==> src/rtl/block_move_sequencer.sv <==
// block_move_sequencer
//   Upstream control stage for the 8x8 block clearer. A move request first
//   starts the clearer at the old block position and waits for it to finish
//   (unless skip_clear is set). It then paints the block at the new position
//   with its own row-major draw counter. The clearer's pixel stream and the
//   internal draw stream share one registered pixel-write port to the VGA
//   adapter.
//
// Ports
//   clock, reset_n          : rising-edge clock, synchronous active-low reset
//   go, skip_clear          : move request (IDLE only) / no clear phase
//   old_x, old_y            : top-left of block to erase (sampled with go)
//   new_x, new_y, new_colour: top-left and colour of block to draw
//   clr_start               : one-cycle start pulse to clearer
//   clr_ref_x, clr_ref_y    : latched old position to clearer
//   clr_x/y/colour/we       : clearer pixel stream
//   clr_done                : clearer finished (level)
//   vga_x/y/colour/we       : registered pixel-write port
//   busy                    : high while a move is in progress
//   done                    : one-cycle pulse at end of a move
module block_move_sequencer #(
  parameter int unsigned SIZE = 8
) (
  input  logic       clock,
  input  logic       reset_n,
  input  logic       go,
  input  logic       skip_clear,
  input  logic [7:0] old_x,
  input  logic [6:0] old_y,
  input  logic [7:0] new_x,
  input  logic [6:0] new_y,
  input  logic [2:0] new_colour,
  output logic       clr_start,
  output logic [7:0] clr_ref_x,
  output logic [6:0] clr_ref_y,
  input  logic [7:0] clr_x,
  input  logic [6:0] clr_y,
  input  logic [2:0] clr_colour,
  input  logic       clr_we,
  input  logic       clr_done,
  output logic [7:0] vga_x,
  output logic [6:0] vga_y,
  output logic [2:0] vga_colour,
  output logic       vga_we,
  output logic       busy,
  output logic       done
);

  localparam logic [3:0] LAST = 4'(SIZE - 1);

  typedef enum logic [2:0] {
    IDLE,
    CLR_START,
    CLR_WAIT,
    DRAW,
    FIN
  } state_t;

  state_t     state_q, state_d;
  logic       wait_first_q, wait_first_d;
  logic [3:0] xi_q, xi_d;
  logic [3:0] yi_q, yi_d;
  logic [7:0] clr_ref_x_q, clr_ref_x_d;
  logic [6:0] clr_ref_y_q, clr_ref_y_d;
  logic [7:0] new_x_q, new_x_d;
  logic [6:0] new_y_q, new_y_d;
  logic [2:0] colour_q, colour_d;
  logic       clr_start_q, clr_start_d;
  logic [7:0] vga_x_q, vga_x_d;
  logic [6:0] vga_y_q, vga_y_d;
  logic [2:0] vga_colour_q, vga_colour_d;
  logic       vga_we_q, vga_we_d;
  logic       busy_q, busy_d;
  logic       done_q, done_d;

  // Next-state, counters and latched request.
  always_comb begin
    state_d      = state_q;
    wait_first_d = 1'b0;
    xi_d         = xi_q;
    yi_d         = yi_q;
    clr_ref_x_d  = clr_ref_x_q;
    clr_ref_y_d  = clr_ref_y_q;
    new_x_d      = new_x_q;
    new_y_d      = new_y_q;
    colour_d     = colour_q;

    unique case (state_q)
      IDLE: begin
        if (go) begin
          clr_ref_x_d = old_x;
          clr_ref_y_d = old_y;
          new_x_d     = new_x;
          new_y_d     = new_y;
          colour_d    = new_colour;
          xi_d        = '0;
          yi_d        = '0;
          state_d     = skip_clear ? DRAW : CLR_START;
        end
      end
      CLR_START: begin
        // Marks the first CLR_WAIT cycle, where clr_done is still stale.
        wait_first_d = 1'b1;
        state_d      = CLR_WAIT;
      end
      CLR_WAIT: begin
        if (!wait_first_q && clr_done) begin
          xi_d    = '0;
          yi_d    = '0;
          state_d = DRAW;
        end
      end
      DRAW: begin
        if (xi_q == LAST) begin
          xi_d = '0;
          if (yi_q == LAST) begin
            yi_d    = '0;
            state_d = FIN;
          end else begin
            yi_d = yi_q + 4'd1;
          end
        end else begin
          xi_d = xi_q + 4'd1;
        end
      end
      FIN: begin
        state_d = IDLE;
      end
      default: begin
        state_d = IDLE;
      end
    endcase
  end

  // Registered outputs: control pulses follow the next state, while the
  // pixel port follows the source selected by the current state, giving
  // the one-cycle lag of vga_* behind the state.
  always_comb begin
    clr_start_d  = (state_d == CLR_START);
    done_d       = (state_q == FIN);
    // Held through the done cycle so busy and done fall together.
    busy_d       = (state_d != IDLE) || done_d;

    vga_x_d      = '0;
    vga_y_d      = '0;
    vga_colour_d = '0;
    vga_we_d     = 1'b0;

    unique case (state_q)
      CLR_START, CLR_WAIT: begin
        vga_x_d      = clr_x;
        vga_y_d      = clr_y;
        vga_colour_d = clr_colour;
        vga_we_d     = clr_we;
      end
      DRAW: begin
        vga_x_d      = new_x_q + {4'b0000, xi_q};
        vga_y_d      = new_y_q + {3'b000, yi_q};
        vga_colour_d = colour_q;
        vga_we_d     = 1'b1;
      end
      default: begin
        vga_we_d = 1'b0;
      end
    endcase
  end

  always_ff @(posedge clock) begin
    if (!reset_n) begin
      state_q      <= IDLE;
      wait_first_q <= 1'b0;
      xi_q         <= '0;
      yi_q         <= '0;
      clr_ref_x_q  <= '0;
      clr_ref_y_q  <= '0;
      new_x_q      <= '0;
      new_y_q      <= '0;
      colour_q     <= '0;
      clr_start_q  <= 1'b0;
      vga_x_q      <= '0;
      vga_y_q      <= '0;
      vga_colour_q <= '0;
      vga_we_q     <= 1'b0;
      busy_q       <= 1'b0;
      done_q       <= 1'b0;
    end else begin
      state_q      <= state_d;
      wait_first_q <= wait_first_d;
      xi_q         <= xi_d;
      yi_q         <= yi_d;
      clr_ref_x_q  <= clr_ref_x_d;
      clr_ref_y_q  <= clr_ref_y_d;
      new_x_q      <= new_x_d;
      new_y_q      <= new_y_d;
      colour_q     <= colour_d;
      clr_start_q  <= clr_start_d;
      vga_x_q      <= vga_x_d;
      vga_y_q      <= vga_y_d;
      vga_colour_q <= vga_colour_d;
      vga_we_q     <= vga_we_d;
      busy_q       <= busy_d;
      done_q       <= done_d;
    end
  end

  assign clr_start  = clr_start_q;
  assign clr_ref_x  = clr_ref_x_q;
  assign clr_ref_y  = clr_ref_y_q;
  assign vga_x      = vga_x_q;
  assign vga_y      = vga_y_q;
  assign vga_colour = vga_colour_q;
  assign vga_we     = vga_we_q;
  assign busy       = busy_q;
  assign done       = done_q;

endmodule

==> config.mk <==
export PLATFORM = asap7
export DESIGN_NAME = block_move_sequencer
export DESIGN_NICKNAME = d
export VERILOG_FILES = /design/src/rtl/block_move_sequencer.sv
export SDC_FILE = /design/constraint.sdc
export NUM_CORES = 1
export LEC_CHECK = 0
export ABC_AREA = 0
export BUFFER_PORTS_ARGS = -buffer_cell BUFx2_ASAP7_75t_R
export CAP_MARGIN = 20
export CORE_MARGIN = 0.75
export CORE_UTILIZATION = 38
export CORNER = BC
export DETAILED_ROUTE_END_ITERATION = 8
export GPL_ROUTABILITY_DRIVEN = 0
export PLACE_DENSITY = 0.61
export SYNTH_ARGS = -nofsm -noshare
export SYNTH_HDL_FRONTEND = slang
export SYNTH_SLANG_ARGS = --single-unit
export TNS_END_PERCENT = 10
==> constraint.sdc <==
# times in ps, capacitances in fF
create_clock -name clock -period 240 [get_ports clock]
set_input_delay 24 -clock clock [delete_from_list [all_inputs] [get_ports clock]]
set_output_delay 24 -clock clock [all_outputs]
set_load 3 [all_outputs]
==> results of run 1 <==
## logic make-up after synthesis
kind of cell	share of synthesized area, %
AO/OA/AOI/OAI	19.70
XOR/XNOR	5.497
adder cells (fa/ha/maj)	3.311
buffers and inverters	10.23
flip-flops	44.37
AND/OR/NAND/NOR	16.89
## registers in the layout (all words and copies together) (netlist names)
name          flops
clr_ref_x         8
new_x_q           8
vga_x             8
clr_ref_y         7
new_y_q           7
vga_y             7
xi_q              4
yi_q              4
colour_q          3
state_q           3
vga_colour        3
busy              1
clr_start         1
done              1
vga_we            1
wait_first_q      1
## layer usage
layer	track usage [%]	vias to the layer above	wire length [µm]
M1	-	1338	-
M2	15.66	1696	355
M3	14.05	178	396
M4	4.097	44	90
M5	2.837	0	36
M6	0	0	0
M7	0	-	0
## path summary, 6_finish.rpt
kind / startpoint / endpoint / depth (start not counted)
worst max register to register: xi_q[1] / vga_x[7] / 7
worst min register to register: yi_q[2] / yi_q[2] / 1
worst min-delay path: clr_x[6] / vga_x[6] / 3
worst max-delay path: xi_q[1] / vga_x[7] / 7
## final cells by class
| class | count | area, µm² |
|---|---|---|
| flip-flops and latches | 67 | 19.54 |
| fillers | 583 | 57.52 |
| multi-input cells | 184 | 19.99 |
| well taps | 78 | 2.274 |
| repair buffers | 123 | 9.244 |
| inverters | 61 | 2.712 |
| clock buffers | 15 | 1.881 |
## worst max-delay path: stages (launching register included)
cell and delay, ps:
DFFHQNx1_ASAP7_75t_R 46, INVx1_ASAP7_75t_R 20, FAx1_ASAP7_75t_R 22, MAJx2_ASAP7_75t_R 25, MAJx2_ASAP7_75t_R 24, OR4x1_ASAP7_75t_R 31
XOR2x2_ASAP7_75t_R 26, AO32x1_ASAP7_75t_R 17
## report_power, final
part	switching, mW	internal (mW)	total (mW)
combinational	0.177	0.198	0.375
clock	0.143	0.193	0.336
sequential	0.0396	0.512	0.552
## per-stage QoR
step | hold slack, ps | util (%) | worst slack, ps | instance area (µm²) | cells
floorplan | 26.62 | - | 20.15 | 44.03 | 333
global placement | 39.35 | 46.03 | 20.93 | 52.08 | 490
detailed placement | 39.54 | 46.03 | 17.05 | 52.08 | 490
CTS | 0.8852 | 49.10 | 20.08 | 55.56 | 527
global route | 0.1096 | 49.17 | 12.24 | 55.64 | 528
finish | 3.233 | 49.17 | 18.74 | 55.64 | 528
## cell usage in the layout (no fill, tap or decap), drive strengths merged, types with 2 or more instances in the layout
| master | count |
|---|---|
| FA | 2 |
| AND3 | 13 |
| AO21 | 6 |
| OR3 | 4 |
| INV | 61 |
| NOR2 | 7 |
| AND2 | 13 |
| NAND2 | 14 |
| BUF | 138 |
| OA211 | 37 |
| AOI21 | 4 |
| MAJ | 8 |
| XOR2 | 7 |
| XNOR2 | 8 |
| DFFHQN | 67 |
| AO32 | 21 |
| AND4 | 3 |
| OAI21 | 4 |
| OR2 | 25 |
| OR4 | 3 |
| OA21 | 3 |
==> metrics.csv, run 1 <==
metric,value,unit
result_of_the_run,finished clean,
synth.largest_area_cell,DFFHQNx1_ASAP7_75t_R,
clock_network_latency_to_the_later_pin_of_the_worst_skew_pair,46,ps
post-route-drc-count,0,
ys_async_sr_fraction,0,%
cts.repair.resized,0,
tritoncts_num_sinks,67,
crit_arrival,259,ps
post-dp-hpwl,651.8,µm
setup.worst_path.end_class,flip-flop,
power_density,22710,mW/mm²
cts_post_setup_buffers_inserted,0,
antenna-diode-count,0,
finalPower,1.263,mW
clock_tree.buffer_depth,2,
boundaryPins,94,
cts.reportedPaths.clkPinSlew,16,ps
ir_drop,6.584,mV
timing_hold_violations_final,0,
rrSetupSlack,19,ps
postSynthNetCount,392,
cp_max_fo,4,
tritoncts_clock_tree,done,
synth_seq_area_share,44.37,%
root_cell_of_the_clock_tree,BUFx4_ASAP7_75t_R,
hp-class,primary input to flip-flop,
dieWidth,12.26,µm
starting_density_of_the_core,38.91,%
leakagePower,35.16,nW
worstMarginPinSlew,67.81,ps
crit_required,278,ps
synth.most_common_cell,DFFHQNx1_ASAP7_75t_R,
die_h,12.26,µm
vias,3256,
finalCriticalPeriod,221.3,ps
die-area,150.4,µm²
global_route.usage.total,7.432,%
syn_to_final_growth,26.36,%
number_of_different_library_cells_in_the_post_synthesis_netlist,29,
maxClockFrequency,4.520,GHz
finalSetupTns,0,ps
cts-buffers-inserted,9,
core.rowCount,39,
core_region_area,113.2,µm²
timing.max_slew.rel_slack,78.81,%
drt_pre_antenna_iters,4,
setup_violations,0,
critPathKind,flip-flop to flip-flop,
grt_setup_unrepaired,no,
cts-hold-fix-buffers,22,
synth_area,44.03,µm²
drive_above_1_share,54.00,%
final_min_period_over_clock_period,92.19,%
dominant_cells_by_area_after_synthesis,"DFFHQNx1_ASAP7_75t_R, OA211x2_ASAP7_75t_R, INVx1_ASAP7_75t_R, AO32x1_ASAP7_75t_R, OR2x2_ASAP7_75t_R",
fin_nets,505,
initialDrtViolationCount,93,
gr-total-overflow,0,
grt_first_pass_wirelength,1.435,mm
htree_levels,3,
ys.warnings.count,1,
element_type_at_the_critical_path_start,flip-flop,
synth_seq_cells,67,
yosys_most_used_dff,DFFHQNx1_ASAP7_75t_R,
grt_pass1_vias,3218,
maxCapViolations,0,
finalClockSkew,2.927,ps
drv_slew,0,
routedWlPerCell,1.663,µm
route.final.wire_length,878,µm
gate_count_post_synth,333,
post_synth.cell_area_avg,0.1322,µm²
portBuffers,93,
avg_vias_per_cell,6.167,
most_common_library_cells_after_synthesis,"DFFHQNx1_ASAP7_75t_R, INVx1_ASAP7_75t_R, OA211x2_ASAP7_75t_R",
grt_start_max_net_pins,34,
drt.antenna.violating_nets,0,
synth_top_cell_area_share,44.37,%
Power figures use the tool's default switching activity.
==> run 2: changes to the inputs <==
--- a/config.mk
+++ b/config.mk
@@ -14,6 +14,7 @@
 export DETAILED_ROUTE_END_ITERATION = 8
 export GPL_ROUTABILITY_DRIVEN = 0
 export PLACE_DENSITY = 0.61
+export REMOVE_ABC_BUFFERS = 1
 export SYNTH_ARGS = -nofsm -noshare
 export SYNTH_HDL_FRONTEND = slang
 export SYNTH_SLANG_ARGS = --single-unit
==> metrics.csv, run 2 (synthesis results as in run 1) <==
metric,value,unit,change
post-dp-hpwl,625.9,µm,was 651.8 µm
root_cell_of_the_clock_tree,BUFx4_ASAP7_75t_R,,unchanged
ff_to_ff_start,xi_q[1],,unchanged
crit_required,278,ps,about the same
cp_max_fo,4,,unchanged
syn_to_final_growth,26.29,%,was 26.36%
layout.cells.most_common_list,"BUFx2_ASAP7_75t_R, DFFHQNx1_ASAP7_75t_R, INVx1_ASAP7_75t_R",,unchanged
htree_levels,3,,unchanged
global_route.usage.total,7.422,%,was 7.432%
final_cell_count_no_fill,531,,was 528
most_common_cell_after_layout_fill_and_taps_aside,BUFx2_ASAP7_75t_R,,unchanged
crit_arrival,259,ps,about the same
drt_pre_antenna_iters,4,,unchanged
clock_tree.buffer_depth,2,,unchanged
critPathKind,flip-flop to flip-flop,,unchanged
cts_post_setup_buffers_inserted,0,,unchanged
m2Wirelength,369,µm,was 355 µm
die-area,150.4,µm²,unchanged
die_h,12.26,µm,unchanged
gr-total-overflow,0,,unchanged
element_type_at_the_critical_path_start,flip-flop,,unchanged
ir_drop,6.124,mV,was 6.584 mV
finalClockSkew,2.571,ps,was 2.927 ps
dieWidth,12.26,µm,unchanged
grt_setup_unrepaired,no,,unchanged
core.rowCount,39,,unchanged
timing.hold.worst.start,clr_y[5],,was clr_x[6]
avg_vias_per_cell,6.241,,was 6.167
setup.worst_path.end_class,flip-flop,,unchanged
dp_slack,17.60,ps,was 17.05 ps
drt.antenna.violating_nets,0,,unchanged
cpMaxStageDelayCell,DFFHQNx1_ASAP7_75t_R,,unchanged
timing_hold_violations_final,0,,unchanged
antenna-diode-count,0,,unchanged
portBuffers,93,,unchanged
setup_violations,0,,unchanged
cts.reportedPaths.clkPinSlew,16,ps,about the same
power_density,22470,mW/mm²,was 22710 mW/mm²
slowest_delay,47,ps,was 46 ps
timing.max_slew.rel_slack,80.57,%,was 78.81%
tritoncts_clock_tree,done,,unchanged
grt_start_max_net_pins,36,,was 34
final_min_period_over_clock_period,91.96,%,was 92.19%
core_region_area,113.2,µm²,unchanged
wl_m4,67,µm,was 90 µm
fin_nets,507,,was 505
leakagePower,35.09,nW,was 35.16 nW
grt_pass1_vias,3333,,was 3218
finalCriticalPeriod,220.7,ps,was 221.3 ps
boundaryPins,94,,unchanged
layout_setup_ws,19.30,ps,was 18.74 ps
worst_setup_path_startpoint,xi_q[1],,unchanged
cp_common_cell,MAJx2_ASAP7_75t_R,,unchanged
m3_wire_length,401,µm,was 396 µm
starting_density_of_the_core,38.91,%,unchanged
grt_first_pass_wirelength,1.439,mm,was 1.435 mm
routedWlPerCell,1.657,µm,was 1.663 µm
tritoncts_num_sinks,67,,unchanged
result_of_the_run,finished clean,,unchanged
maxCapViolations,0,,unchanged
timing.critical_path.cells,"INVx1, FAx1, MAJx2, MAJx2, OR4x1, XOR2x2, AO32x1",,unchanged
initialDrtViolationCount,94,,was 93
post-route-drc-count,0,,unchanged
worstMarginPinSlew,62.18,ps,was 67.81 ps
drive_above_1_share,54.30,%,was 54.00%
maxClockFrequency,4.531,GHz,was 4.520 GHz
clock_network_latency_to_the_later_pin_of_the_worst_skew_pair,46,ps,about the same
cts.repair.resized,0,,unchanged
cts-buffers-inserted,9,,unchanged
vias,3314,,was 3256
route.final.wire_length,880,µm,was 878 µm
placed_cells,492,,was 490
hp-class,primary input to flip-flop,,unchanged
drv_slew,0,,unchanged
[run 2: cell types whose count changed in the layout (fill, tap and decap cells not counted)]
cell	before	now
BUFx12_ASAP7_75t_R	3	2
BUFx2_ASAP7_75t_R	118	117
BUFx3_ASAP7_75t_R	4	8
BUFx6f_ASAP7_75t_R	3	1
INVx3_ASAP7_75t_R	0	3
[run 2: worst paths after layout]
kind | cells past startpoint | slack (ps) | to
setup / recovery | 7 | 19 | vga_x[7]
hold / removal | 3 | 2 | vga_y[5]
setup reg to reg | 7 | 19 | vga_x[7]
hold reg to reg | 2 | 44 | done
[run 2: stage by stage]
step	setup TNS (ps)	power, mW	area [µm²]	utilization [%]	hold WS, ps
CTS	0	1.256	55.54	49.08	0.3615
global route	0	1.290	55.61	49.14	0.3202
detailed placement	0	0.9359	52.14	46.08	39.17
global placement	0	0.9347	52.14	46.08	39.01
finish	0	1.250	55.61	49.14	1.934
floorplan	-752.0	0.8413	42.24	-	24.01
[run 2: cell type report]
class | count | area, µm²
repair buffers | 125 | 9.302
fillers | 610 | 57.55
clock inverters | 3 | 0.2187
well taps | 78 | 2.274
flip-flops and latches | 67 | 19.54
clock buffers | 13 | 1.575
multi-input cells | 184 | 19.99
inverters | 61 | 2.712
[run 2: routing by layer]
| metal | vias up | GRT usage [%] | share of wire (%) |
|---|---|---|---|
| M7 | - | 0 | 0 |
| M4 | 57 | 2.767 | 7.6 |
| M6 | 0 | 0 | 0 |
| M5 | 0 | 3.113 | 4.8 |
| M2 | 1721 | 16.46 | 42 |
| M3 | 194 | 14.15 | 46 |
| M1 | 1342 | - | - |
[run 2: repair_timing]
| action | CTS | global route |
|---|---|---|
| hold buffers | 22 | 1 |
| endpoints found under the setup margin | 0 | 0 |
| endpoints found under the hold margin | 23 | 1 |
[run 2: power by group]
group	switching (mW)	total (mW)	internal, mW
Clock	0.154	0.321	0.167
Combinational	0.188	0.386	0.198
Sequential	0.0311	0.542	0.511
[run 2: worst max-delay path, delay by kind of cell (launching register included)]
| family | cells | cell delay (ps) |
|---|---|---|
| DFF | 1 | 47 |
| xor gates and xnor gates | 1 | 26 |
| adders and majority gates | 3 | 72 |
| AOI/OAI and AO/OA | 1 | 17 |
| buffers and inverters | 1 | 20 |
| and+or+nand+nor | 1 | 31 |
==> run 3: changes to the inputs <==
--- a/config.mk
+++ b/config.mk
@@ -13,6 +13,7 @@
 export CORNER = BC
 export DETAILED_ROUTE_END_ITERATION = 8
 export GPL_ROUTABILITY_DRIVEN = 0
+export MAX_ROUTING_LAYER = M5
 export PLACE_DENSITY = 0.61
 export REMOVE_ABC_BUFFERS = 1
 export SYNTH_ARGS = -nofsm -noshare
==> metrics.csv, run 3 (synthesis results as in run 1) <==
metric,value,unit,change
result_of_the_run,finished clean,,unchanged
antenna-diode-count,0,,unchanged
timing.critical_path.depth,7,,unchanged
hp-class,primary input to flip-flop,,unchanged
final_cell_count_no_fill,532,,was 531
slowest_delay,46,ps,was 47 ps
finalSetupTns,0,ps,unchanged
routedWlPerCell,1.643,µm,was 1.657 µm
worstSetupEndpoint,vga_x[7],,unchanged
maxCapViolations,0,,unchanged
timing.max_slew.rel_slack,81.50,%,was 80.57%
p_int,0.9557,mW,was 0.8766 mW
worstHoldPathCells,3,,unchanged
gr-total-overflow,0,,unchanged
cts_post_setup_buffers_inserted,0,,unchanged
timing.critical_path.cells,"INVx1, FAx1, MAJx2, MAJx2, OR4x1, XOR2x2, AO32x1",,unchanged
finalCriticalPeriod,218.3,ps,was 220.7 ps
core.rowCount,39,,unchanged
dp_slack,17.70,ps,was 17.60 ps
timing.hold.worst.start,clr_x[5],,was clr_y[5]
avg_vias_per_cell,6.199,,was 6.241
power_density,23620,mW/mm²,was 22470 mW/mm²
most_common_cell_after_layout_fill_and_taps_aside,BUFx2_ASAP7_75t_R,,unchanged
critical_path_buf_inv_count,1,,unchanged
share_comb_of_total_power,29.1,%,was 30.9%
drive_above_1_share,54.41,%,was 54.30%
grt_pass1_vias,3362,,was 3333
p_sw,0.3720,mW,was 0.3729 mW
cts.repair.resized,0,,unchanged
post-route-drc-count,0,,unchanged
vias,3298,,was 3314
cts-hold-fix-buffers,22,,unchanged
leakagePower,35.72,nW,was 35.09 nW
dpl-instance-area,52.14,µm²,unchanged
cpMaxStageDelayCell,DFFHQNx1_ASAP7_75t_R,,unchanged
busiest_layer,M2,,unchanged
layout_setup_ws,21.71,ps,was 19.30 ps
die-area,150.4,µm²,unchanged
ff_to_ff_start,xi_q[1],,unchanged
portBuffers,93,,unchanged
cts-buffers-inserted,9,,unchanged
post-dp-hpwl,628,µm,was 625.9 µm
p_sw_share,28.02,%,was 29.84%
share_seq_of_total_power,40.9,%,was 43.4%
element_type_at_the_critical_path_start,flip-flop,,unchanged
rrSetupSlack,22,ps,was 19 ps
pwr-share-clk,30.1,%,was 25.7%
timing_hold_violations_final,0,,unchanged
clock_tree.buffer_depth,2,,unchanged
setup.worst_path.end_class,flip-flop,,unchanged
layout.cells.most_common_list,"BUFx2_ASAP7_75t_R, DFFHQNx1_ASAP7_75t_R, INVx1_ASAP7_75t_R",,unchanged
setup_violations,0,,unchanged
placed_cells,492,,unchanged
worstMarginPinSlew,59.19,ps,was 62.18 ps
fin_nets,508,,was 507
grt_first_pass_wirelength,1.442,mm,was 1.439 mm
drt_pre_antenna_iters,4,,unchanged
initialDrtViolationCount,84,,was 94
kind_of_cell_adding_the_most_delay_to_the_critical_path,adder cells,,unchanged
cts.reportedPaths.clkPinSlew,17,ps,was 16 ps
tritoncts_clock_tree,done,,unchanged
grt_start_max_net_pins,36,,unchanged
syn_to_final_growth,27.65,%,was 26.29%
hold-worst-slack,2.033,ps,was 1.934 ps
dieWidth,12.26,µm,unchanged
core_region_area,113.2,µm²,unchanged
drv_slew,0,,unchanged
critPathKind,flip-flop to flip-flop,,unchanged
grt_use_m2,16.73,%,was 16.46%
boundaryPins,94,,unchanged
cp_max_fo,4,,unchanged
crit_required,278,ps,about the same
htree_levels,3,,unchanged
tritoncts_num_sinks,67,,unchanged
crit_arrival,257,ps,was 259 ps
final.fill_count,612,,was 610
drt.antenna.violating_nets,0,,unchanged
root_cell_of_the_clock_tree,BUFx4_ASAP7_75t_R,,unchanged
grt.m3_usage,13.81,%,was 14.15%
grt_setup_unrepaired,no,,unchanged
worst_setup_path_startpoint,xi_q[1],,unchanged
m4_usage,2.022,%,was 2.767%
maxClockFrequency,4.581,GHz,was 4.531 GHz
global_route.usage.total,9.648,%,was 7.422%
route.final.wire_length,874,µm,was 880 µm
finalClockSkew,2.601,ps,was 2.571 ps
post-route-cell-area,56.21,µm²,was 55.61 µm²
finalCoreUtilization,49.67,%,was 49.14%
cp_common_cell,MAJx2_ASAP7_75t_R,,unchanged
final_min_period_over_clock_period,90.95,%,was 91.96%
starting_density_of_the_core,38.91,%,unchanged
worst_r2r_path_depth,7,,unchanged
critical_path.reg2reg.endpoint,vga_x[7],,unchanged
clock_network_latency_to_the_later_pin_of_the_worst_skew_pair,46,ps,about the same
finalPower,1.328,mW,was 1.250 mW
die_h,12.26,µm,unchanged
ir_drop,7.754,mV,was 6.124 mV
run 3: power by group through the flow:
stage	sequential (mW)	clock, mW	combinational [mW]
after floorplan	0.563	0	0.278
after global placement	0.558	0	0.377
after detailed placement	0.558	0	0.379
after CTS	0.543	0.406	0.388
after global routing	0.545	0.418	0.406
final	0.543	0.399	0.386
run 3: worst reg2reg max path, delay by kind of cell (launching register included):
kind / cells / stage delay (ps)
adder cells (fa/ha/maj): 3 / 72
flip-flops: 1 / 46
AND/OR/NAND/NOR: 1 / 31
XOR/XNOR: 1 / 26
buffers and inverters: 1 / 20
AO/OA/AOI/OAI: 1 / 17
run 3: layout make-up:
type	count	area (µm²)	area share (%)
clock inverters	1	0.07290	0.1297
multi-input cells	184	19.99	35.56
inverters	61	2.712	4.825
clock buffers	15	2.245	3.995
repair buffers	126	9.375	16.68
well taps	78	2.274	4.047
flip-flops and latches	67	19.54	34.76
run 3: how the worst min path moves through the flow:
stage               end  slack (ps)
2_1_floorplan      done          24
3_3_place_gp   vga_x[6]          39
3_5_place_dp   vga_y[5]          39
4_1_cts        vga_x[6]         0.2
5_1_grt        vga_x[5]        0.06
6_report       vga_x[5]           2
run 3: routing by layer:
layer | share of wire [%] | routed length, µm | vias up
M1 | - | - | 1345
M2 | 42 | 371 | 1701
M3 | 45 | 391 | 189
M4 | 6.3 | 55 | 63
M5 | 6.3 | 55 | 0
M6 | 0 | 0 | 0
M7 | 0 | 0 | -
